<file path="src/rtl/snn_pkg.sv">
// Shared types and helpers for the spiking-neuron layer.
//   lif_state_e : layer sequencer states
//   BETA_FRAC   : fractional bits of the unsigned leak factor
//   sat_add     : signed add clamped to a caller-chosen word width
package snn_pkg;

  typedef enum logic [1:0] {
    StIdle,
    StUpdate,
    StDone
  } lif_state_e;

  localparam int unsigned BETA_FRAC = 8;

  // Adds two sign-extended words and clamps the sum to
  // [-2^(width-1), 2^(width-1)-1]. Callers keep the low width bits.
  function automatic logic signed [31:0] sat_add(input logic signed [31:0] a,
                                                 input logic signed [31:0] b,
                                                 input int unsigned width);
    logic signed [32:0] sum;
    logic signed [32:0] hi;
    logic signed [32:0] lo;
    sum = {a[31], a} + {b[31], b};
    hi  = (33'sd1 <<< (width - 1)) - 33'sd1;
    lo  = -(33'sd1 <<< (width - 1));
    if (sum > hi) begin
      sum = hi;
    end else if (sum < lo) begin
      sum = lo;
    end
    return sum[31:0];
  endfunction

endpackage

</file>
<file path="src/rtl/lif_datapath.sv">
// Combinational leaky integrate-and-fire update for a single neuron.
//   v_i, i_i       : current membrane and accumulated input current (signed)
//   beta_i         : unsigned leak factor, value/256
//   v_th_i         : signed firing threshold (>0)
//   reset_mode_i   : 0 = reset to zero after a spike, 1 = subtract threshold
//   v_next_o       : membrane value to write back
//   spike_o        : neuron fires this step
module lif_datapath
  import snn_pkg::*;
#(
  parameter int unsigned WIDTH = 8
) (
  input  logic signed [WIDTH-1:0] v_i,
  input  logic signed [WIDTH-1:0] i_i,
  input  logic        [7:0]       beta_i,
  input  logic signed [WIDTH-1:0] v_th_i,
  input  logic                    reset_mode_i,
  output logic signed [WIDTH-1:0] v_next_o,
  output logic                    spike_o
);

  localparam int unsigned PW = WIDTH + 9;

  logic signed [PW-1:0]    v_ext;
  logic signed [PW-1:0]    beta_ext;
  logic signed [PW-1:0]    prod;
  logic signed [PW-1:0]    leak_full;
  logic signed [WIDTH-1:0] leak;
  logic signed [31:0]      u_wide;
  logic signed [WIDTH-1:0] u;
  logic                    unused_bits;

  assign v_ext     = PW'(v_i);
  assign beta_ext  = PW'($signed({1'b0, beta_i}));
  assign prod      = v_ext * beta_ext;
  // Arithmetic shift floors toward -inf; |v*beta/256| < |v| so it fits WIDTH.
  assign leak_full = prod >>> BETA_FRAC;
  assign leak      = leak_full[WIDTH-1:0];

  assign u_wide = sat_add(32'(leak), 32'(i_i), WIDTH);
  assign u      = u_wide[WIDTH-1:0];

  assign spike_o = (u >= v_th_i);

  // u >= v_th > 0 on a spike, so u - v_th cannot overflow.
  always_comb begin
    v_next_o = u;
    if (spike_o) begin
      v_next_o = reset_mode_i ? (u - v_th_i) : '0;
    end
  end

  assign unused_bits = ^{leak_full[PW-1:WIDTH], u_wide[31:WIDTH]};

endmodule

</file>
<file path="src/rtl/lif_layer.sv">
// Time-multiplexed layer of leaky integrate-and-fire neurons.
//   clk_i, rst_ni       : clock, asynchronous active-low reset
//   clear_i             : synchronous clear of all neuron state, highest priority
//   beta_i, v_th_i,
//   reset_mode_i        : leak factor, threshold, spike reset mode
//   acc_valid_i/ready_o,
//   acc_idx_i, acc_weight_i : weight accumulate port (accepted only while idle)
//   step_start_i        : run one timestep over all neurons, one per cycle
//   busy_o              : neurons are being updated
//   step_done_o         : one-cycle pulse when spikes_o/spike_count_o are new
//   spikes_o, spike_count_o : spike vector of last completed step and its popcount
//   rd_idx_i, rd_vmem_o : registered membrane readback (write-first)
module lif_layer
  import snn_pkg::*;
#(
  parameter int unsigned N_NEURONS = 16,
  parameter int unsigned WIDTH     = 8,
  parameter int unsigned IDX_W     = $clog2(N_NEURONS)
) (
  input  logic                    clk_i,
  input  logic                    rst_ni,
  input  logic                    clear_i,
  input  logic        [7:0]       beta_i,
  input  logic signed [WIDTH-1:0] v_th_i,
  input  logic                    reset_mode_i,
  input  logic                    acc_valid_i,
  output logic                    acc_ready_o,
  input  logic        [IDX_W-1:0] acc_idx_i,
  input  logic signed [WIDTH-1:0] acc_weight_i,
  input  logic                    step_start_i,
  output logic                    busy_o,
  output logic                    step_done_o,
  output logic    [N_NEURONS-1:0] spikes_o,
  output logic        [IDX_W:0]   spike_count_o,
  input  logic        [IDX_W-1:0] rd_idx_i,
  output logic signed [WIDTH-1:0] rd_vmem_o
);

  lif_state_e state_q, state_d;
  logic [IDX_W-1:0] n_q, n_d;

  logic signed [WIDTH-1:0] v_q [N_NEURONS];
  logic signed [WIDTH-1:0] v_d [N_NEURONS];
  logic signed [WIDTH-1:0] i_q [N_NEURONS];
  logic signed [WIDTH-1:0] i_d [N_NEURONS];

  logic [N_NEURONS-1:0]    s_next_q, s_next_d;
  logic [N_NEURONS-1:0]    spikes_q, spikes_d;
  logic [IDX_W:0]          spike_count_q, spike_count_d;
  logic signed [WIDTH-1:0] rd_vmem_q, rd_vmem_d;

  logic signed [WIDTH-1:0] dp_v_next;
  logic                    dp_spike;
  logic signed [31:0]      acc_sum;
  logic [IDX_W:0]          pop;
  logic                    unused_acc;

  lif_datapath #(
    .WIDTH(WIDTH)
  ) u_datapath (
    .v_i         (v_q[n_q]),
    .i_i         (i_q[n_q]),
    .beta_i      (beta_i),
    .v_th_i      (v_th_i),
    .reset_mode_i(reset_mode_i),
    .v_next_o    (dp_v_next),
    .spike_o     (dp_spike)
  );

  assign unused_acc = ^acc_sum[31:WIDTH];

  always_comb begin
    state_d       = state_q;
    n_d           = n_q;
    v_d           = v_q;
    i_d           = i_q;
    s_next_d      = s_next_q;
    spikes_d      = spikes_q;
    spike_count_d = spike_count_q;
    acc_ready_o   = 1'b0;
    busy_o        = 1'b0;
    step_done_o   = 1'b0;
    acc_sum       = '0;
    pop           = '0;

    unique case (state_q)
      StIdle: begin
        acc_ready_o = 1'b1;
        if (acc_valid_i) begin
          acc_sum             = sat_add(32'(i_q[acc_idx_i]), 32'(acc_weight_i), WIDTH);
          i_d[acc_idx_i]      = acc_sum[WIDTH-1:0];
        end
        // Weight accepted on the same edge lands before neuron 0 is read.
        if (step_start_i) begin
          state_d = StUpdate;
          n_d     = '0;
        end
      end
      StUpdate: begin
        busy_o        = 1'b1;
        v_d[n_q]      = dp_v_next;
        i_d[n_q]      = '0;
        s_next_d[n_q] = dp_spike;
        if (n_q == IDX_W'(N_NEURONS - 1)) begin
          state_d = StDone;
          // Publish on the edge into DONE so spikes are valid with step_done.
          for (int k = 0; k < N_NEURONS; k++) begin
            pop = pop + {{IDX_W{1'b0}}, s_next_d[k]};
          end
          spikes_d      = s_next_d;
          spike_count_d = pop;
        end else begin
          n_d = n_q + 1'b1;
        end
      end
      StDone: begin
        step_done_o = 1'b1;
        state_d     = StIdle;
      end
      default: state_d = StIdle;
    endcase

    if (clear_i) begin
      state_d       = StIdle;
      n_d           = '0;
      step_done_o   = 1'b0;
      s_next_d      = '0;
      spikes_d      = '0;
      spike_count_d = '0;
      for (int k = 0; k < N_NEURONS; k++) begin
        v_d[k] = '0;
        i_d[k] = '0;
      end
    end

    // Reading the next-state array gives write-first readback.
    rd_vmem_d = v_d[rd_idx_i];
  end

  always_ff @(posedge clk_i or negedge rst_ni) begin
    if (!rst_ni) begin
      state_q       <= StIdle;
      n_q           <= '0;
      s_next_q      <= '0;
      spikes_q      <= '0;
      spike_count_q <= '0;
      rd_vmem_q     <= '0;
      for (int k = 0; k < N_NEURONS; k++) begin
        v_q[k] <= '0;
        i_q[k] <= '0;
      end
    end else begin
      state_q       <= state_d;
      n_q           <= n_d;
      s_next_q      <= s_next_d;
      spikes_q      <= spikes_d;
      spike_count_q <= spike_count_d;
      rd_vmem_q     <= rd_vmem_d;
      v_q           <= v_d;
      i_q           <= i_d;
    end
  end

  assign spikes_o      = spikes_q;
  assign spike_count_o = spike_count_q;
  assign rd_vmem_o     = rd_vmem_q;

endmodule
</file>
<file path="config.mk">
export PLATFORM = asap7
export DESIGN_NAME = lif_layer
export DESIGN_NICKNAME = d
export VERILOG_FILES = /design/src/rtl/snn_pkg.sv /design/src/rtl/lif_datapath.sv /design/src/rtl/lif_layer.sv
export SDC_FILE = /design/constraint.sdc
export NUM_CORES = 1
export LEC_CHECK = 0
export BUFFER_PORTS_ARGS = -buffer_cell BUFx2_ASAP7_75t_R
export CORE_MARGIN = 1.2
export CORE_UTILIZATION = 50
export CORNER = WC
export CTS_CLUSTER_DIAMETER = 30
export CTS_CLUSTER_SIZE = 40
export DETAILED_ROUTE_END_ITERATION = 12
export HOLD_SLACK_MARGIN = 12.0
export PLACE_DENSITY = 0.68
export SLEW_MARGIN = 20
export SYNTH_ARGS = -nofsm -noshare
export SYNTH_HDL_FRONTEND = slang
export SYNTH_SLANG_ARGS = --single-unit
</file>
<file path="constraint.sdc">
# times in ps, capacitances in fF
create_clock -name clk_i -period 4870 [get_ports clk_i]
set_input_delay 1461 -clock clk_i [delete_from_list [all_inputs] [get_ports clk_i]]
set_output_delay 1461 -clock clk_i [all_outputs]
set_load 3 [all_outputs]
</file>
==> reports/qor.yml, run 1 <==
drt:
  post-route-drc-count: 0
  routed_wl_microns: 9720
  drt-pass1-iter-count: 4
  drt-m2-wl_microns: 3200
  drt-initial-drc-count: 651
  wire_per_inst_microns: 3.32
  wl_m4_microns: 1540
  m3WireLength_microns: 4790
  vias: 26824
  antenna_left: 0
  viasPerCell: 9.17
floorplan:
  start_util_pct: 50.5
  rows: 96
  core_region_area_sq_um: 675
  die-area_sq_um: 812
  die_w_microns: 28.5
  die_h_microns: 28.5
  io_pins: 70
critical_path:
  worst_setup_path_start_kind: "input pin"
  slowest_delay_ps: 170
  crit_slowest_cell: "FAx1"
  critPathMaxFanout: 14
  ff2ff_setup_slack_ps: 1608
  reg2reg_from: "n_q[1]"
  end_kind: "flop"
  r2r_cells: 52
  critPathRequiredTime_ps: 4950
  reg2reg_to: "spike_count_o[3]"
  cp.arrival_ps: 4145
  crit_top_cell: "FAx1"
  worst-setup-path-type: "input pin to flop"
timing:
  finalCritPeriodShare_pct: 83.5
  fmax_mhz: 246
  fin_tns_setup_ps: 0
  final-setup-viol-count: 0
  rsz0062_at_grt: "false"
  whs_ps: 83.9
  tightest_slew_ps: 251
  slew_violations: 0
  worst_slack_ps: 805
  fin_worst_skew_ps: 16.3
  relSlewSlack_pct: 21.7
  hold_viol_final: 0
  period_needed_ps: 4065
clock_tree:
  cts-root-buf: "BUFx8"
  cts_hold_buf: 0
  cts_tree: "done"
  cts.clk_slew.worst_paths_ps: 35
  htreeDepth: 1
  clock_sinks: 307
  clockBufferDepth: 3
  clk_latency_ps: 126
  numCtsBuffers: 11
  cts_setup_buffers: 0
  cts-resized-gates: 0
power_and_ir_drop:
  powerDensity_nw_per_um2: 566
  pwr-share-comb_pct: 67.8
  p_sw_uw: 104
  p_leak_nw: 3740
  swShare_pct: 51.9
  clock_power_share_pct: 14.7
  ir_drop_uv: 466
  totalPowerFinal_uw: 201
  pwr-share-seq_pct: 17.6
  power.internal_uw: 92.7
worst_hold_path:
  min_from: "i_q[65]"
  holdPathStages: 1
  whs_endpoint: "i_q[65]"
  hold_path_class: "flop to flop"
yosys:
  synth_area_sq_um: 341
  synth.yosys.seq_area_share_pct: 34.2
  ys_ff_latch: 307
  postSynth.asyncResetShare_pct: 100
  yosys_warnings: 1
  postSynthCellCount: 2513
  synth_top_flop_cell: "DFFASRHQNx1"
  yosysUniqueCellTypes: 50
  synth.avg_cell_area_sq_um: 0.136
layout:
  fillCellCount: 3518
  fin_nets: 2776
  diodes: 0
  instances_no_fill: 2926
  syn_to_final_growth_pct: 4.05
  final_cell_mix: "DFFASRHQNx1 (307), TIEHIx1 (307), INVx1 (238)"
  layout-drive-gt1-share_pct: 23.4
  seq_area_sq_um: 116
  multi_input_area_sq_um: 192
placed_design:
  dp_slack_ps: 706
  port_buffers: 69
  hpwl_microns: 6800
  dp.cells: 2902
  gp_congestion: 0.628
flow_run:
  cap_violations: 0
global_routing:
  grt-ovfl-total: 0
  grt_max_degree: 85
  grt_pass1_vias: 23161
  grt_use_total_pct: 14.0
  grt_first_pass_wirelength_microns: 14200
status:
  outcome: "finished clean"
-- flip-flops by register name, indices dropped and copies added, names as in the netlist --
name	flops
i_q	128
rd_vmem_o	8
state_q	2
n_q	4
spike_count_o	5
v_q	128
s_next_q	16
spikes_o	16
-- metal layers --
| metal | global-route usage (%) | share of wire, % | vias up |
|---|---|---|---|
| M1 | - | - | 8795 |
| M2 | 33.6 | 33 | 15134 |
| M3 | 28.6 | 49 | 2702 |
| M4 | 4.42 | 16 | 191 |
| M5 | 1.71 | 1.9 | 2 |
| M6 | 0 | 0 | 0 |
| M7 | 0 | 0 | - |
-- worst max-delay path: cells and delay by family --
kind	cells	cell delay, ps
compound gates	16	739
fa+ha+maj	12	1059
xor+xnor	1	72
buf+inv	4	130
simple gates	13	665
-- final cells by class --
type,count,area share [%]
multi-input combinational,1696,54.3
sequential,307,32.8
tie,307,3.79
timing repair buffer,122,3.12
inverter,241,3.00
tap,241,1.98
clock buffer,11,0.872
clock inverter,1,0.0987
-- how the worst max path moves through the flow --
stage               startpoint          endpoint  slack [ps]  cells after the start
finish               beta_i[1]  spike_count_o[3]         805                     46
global route         beta_i[1]  spike_count_o[3]         704                     46
CTS                  beta_i[1]  spike_count_o[3]         822                     46
detailed placement   beta_i[1]  spike_count_o[3]         706                     46
global placement     beta_i[1]  spike_count_o[3]         754                     46
floorplan            beta_i[0]  spike_count_o[3]         950                     49
-- power groups by stage --
stage                     Combinational (mW)  Clock [mW]  Sequential (mW)
after CTS                              0.132      0.0294           0.0353
final                                  0.136      0.0295           0.0352
after floorplan                        0.124           0           0.0361
after global placement                 0.131           0           0.0362
after detailed placement               0.131           0           0.0363
after global routing                   0.141      0.0307           0.0353
-- through the flow --
| step | cell area, sq um | util, % |
|---|---|---|
| final | 354 | 52.5 |
| after global routing | 354 | 52.5 |
| after CTS | 352 | 52.2 |
| after detailed placement | 348 | 51.6 |
| after global placement | 348 | 51.6 |
| after floorplan | 354 | - |
-- synthesized netlist by cell type, types with 65 or more instances --
cell type / n / area share, %
NAND2x1: 190 / 4.9
OR3x1: 134 / 3.4
AO21x1: 163 / 4.2
OAI22x1: 210 / 9.0
AND2x2: 99 / 2.5
AND3x1: 90 / 2.3
BUFx2: 234 / 5.0
NOR2x1: 65 / 1.7
OA21x2: 87 / 2.6
AOI21x1: 79 / 2.7
INVx1: 239 / 3.1
DFFASRHQNx1: 307 / 34
OA211x2: 150 / 5.1
-- cells by family after synthesis --
family	synth area share [%]
adders and majority gates	3.58
buffers and inverters	9.33
xor gates and xnor gates	2.55
and+or+nand+nor	18.7
other	0.0128
DFF	34.2
AOI/OAI and AO/OA	31.6
(Power assumes the default switching activity.)
==> run 2: changes to the inputs <==
PLACE_DENSITY = 0.71   (was 0.68)
clock period = 3620 ps   (was 4870 ps; I/O delays follow)
==> reports/qor.yml, run 2 (same netlist as run 1, synthesis figures left out) <==
timing:
  tightest_slew_ps: 246
  final-setup-viol-count: 0
  hold_viol_final: 0
  finalCritPeriodShare_pct: 96.6
  relSlewSlack_pct: 23.0
  period_needed_ps: 3497
  fin_tns_setup_ps: 0
  whs_ps: 83.0
  rsz0062_at_grt: "false"
  worst_slack_ps: 123
  fmax_mhz: 286
  slew_violations: 0
  fin_worst_skew_ps: 15.2
drt:
  drt-initial-drc-count: 794
  wl_m4_microns: 1620
  drt-pass1-iter-count: 7
  top_layer_used: "M7"
  antenna_left: 0
  drt-m2-wl_microns: 3050
  routed_wl_microns: 9690
  post-route-drc-count: 0
  m3WireLength_microns: 4700
  wire_per_inst_microns: 3.31
  viasPerCell: 9.20
  vias: 26967
layout:
  diodes: 0
  syn_to_final_growth_pct: 3.77
  largestRegisters: "i_q (128), v_q (128)"
  layout-drive-gt1-share_pct: 23.5
  fin_nets: 2781
  final_cell_mix: "DFFASRHQNx1 (307), TIEHIx1 (307), INVx1 (238)"
  fillCellCount: 3371
clock_tree:
  cts-resized-gates: 0
  cts_setup_buffers: 0
  cts-root-buf: "BUFx8"
  numCtsBuffers: 11
  htreeDepth: 1
  clock_sinks: 307
  cts_hold_buf: 0
  cts.clk_slew.worst_paths_ps: 39
  clockBufferDepth: 3
  clk_latency_ps: 123
  cts_tree: "done"
power_and_ir_drop:
  ir_drop_uv: 784
  pwr-share-comb_pct: 67.7
  swShare_pct: 51.7
  clock_power_share_pct: 14.7
  p_leak_nw: 3710
  power.internal_uw: 126
  powerDensity_nw_per_um2: 761
  pwr-share-seq_pct: 17.6
  p_sw_uw: 139
floorplan:
  die_w_microns: 28.5
  rows: 96
  die-area_sq_um: 812
  die_h_microns: 28.5
  core_region_area_sq_um: 675
  io_pins: 70
  start_util_pct: 50.5
worst_hold_path:
  hold_path_class: "flop to flop"
global_routing:
  grt-ovfl-total: 0
  grt_pass1_vias: 23389
  grt_max_degree: 78
  grt_first_pass_wirelength_microns: 14200
  grt_use_total_pct: 14.0
critical_path:
  ff2ff_setup_slack_ps: 478
  crit_slowest_cell: "FAx1"
  worst-setup-path-type: "input pin to flop"
  r2r_cells: 51
  reg2reg_from: "n_q[0]"
  cp.arrival_ps: 3574
  cp-startpoint: "beta_i[1]"
  critPathMaxFanout: 6
  slowest_delay_ps: 152
  end_kind: "flop"
  critPathRequiredTime_ps: 3697
  crit_end: "spike_count_o[3]"
  worst_setup_path_start_kind: "input pin"
  crit_top_cell: "FAx1"
  reg2reg_to: "spike_count_o[3]"
placed_design:
  port_buffers: 69
  gp_congestion: 0.633
  hpwl_microns: 6770
  dp_slack_ps: 23.8
status:
  outcome: "finished clean"
flow_run:
  cap_violations: 0
==> run 2: worst min path at each step <==
stage / startpoint / endpoint / slack, ps / depth (start not counted)
2_1_floorplan: i_q[87] / i_q[87] / 79 / 1
3_3_place_gp: i_q[87] / i_q[87] / 83 / 1
3_5_place_dp: s_next_q[9] / s_next_q[9] / 84 / 1
4_1_cts: spikes_o[6] / spikes_o[6] / 84 / 1
5_1_grt: spikes_o[6] / spikes_o[6] / 85 / 1
6_report: spikes_o[6] / spikes_o[6] / 83 / 1
==> run 2: layout make-up <==
class,count,area (sq um),area share [%]
timing repair buffer,127,10.1,2.86
tie,307,13.4,3.80
sequential,307,116,32.9
clock inverter,1,0.350,0.0990
tap,241,7.03,1.99
inverter,241,10.6,3.00
clock buffer,11,3.09,0.875
multi-input combinational,1696,192,54.4
==> run 2: routing by layer <==
metal | global-route usage (%) | up-vias
M7 | 0.201 | -
M6 | 0.0382 | 8
M5 | 2.40 | 12
M4 | 3.94 | 238
M3 | 28.4 | 2819
M2 | 33.4 | 15087
M1 | - | 8803
==> run 2: critical path: cells and delay by family <==
kind	cells	cell delay (ps)
AO/OA/AOI/OAI	15	721
XOR/XNOR	1	71
adder cells (fa/ha/maj)	12	954
buffers and inverters	4	118
AND/OR/NAND/NOR	14	616
==> run 2: power groups by stage <==
| stage | sequential [mW] | clock [mW] | combinational [mW] |
|---|---|---|---|
| after floorplan | 0.0484 | 0 | 0.165 |
| final | 0.0472 | 0.0396 | 0.182 |
| after detailed placement | 0.0486 | 0 | 0.177 |
| after global placement | 0.0486 | 0 | 0.176 |
| after global routing | 0.0473 | 0.0416 | 0.188 |
| after CTS | 0.0473 | 0.0396 | 0.178 |
==> run 2: stage by stage <==
step	utilization (%)	total power, mW	cell area, sq um	std cells
2_1_floorplan	-	0.214	354	2819
3_3_place_gp	51.8	0.224	349	2913
3_5_place_dp	51.8	0.226	349	2913
4_1_cts	52.3	0.265	353	2925
5_1_grt	52.4	0.277	353	2931
6_report	52.4	0.269	353	2931
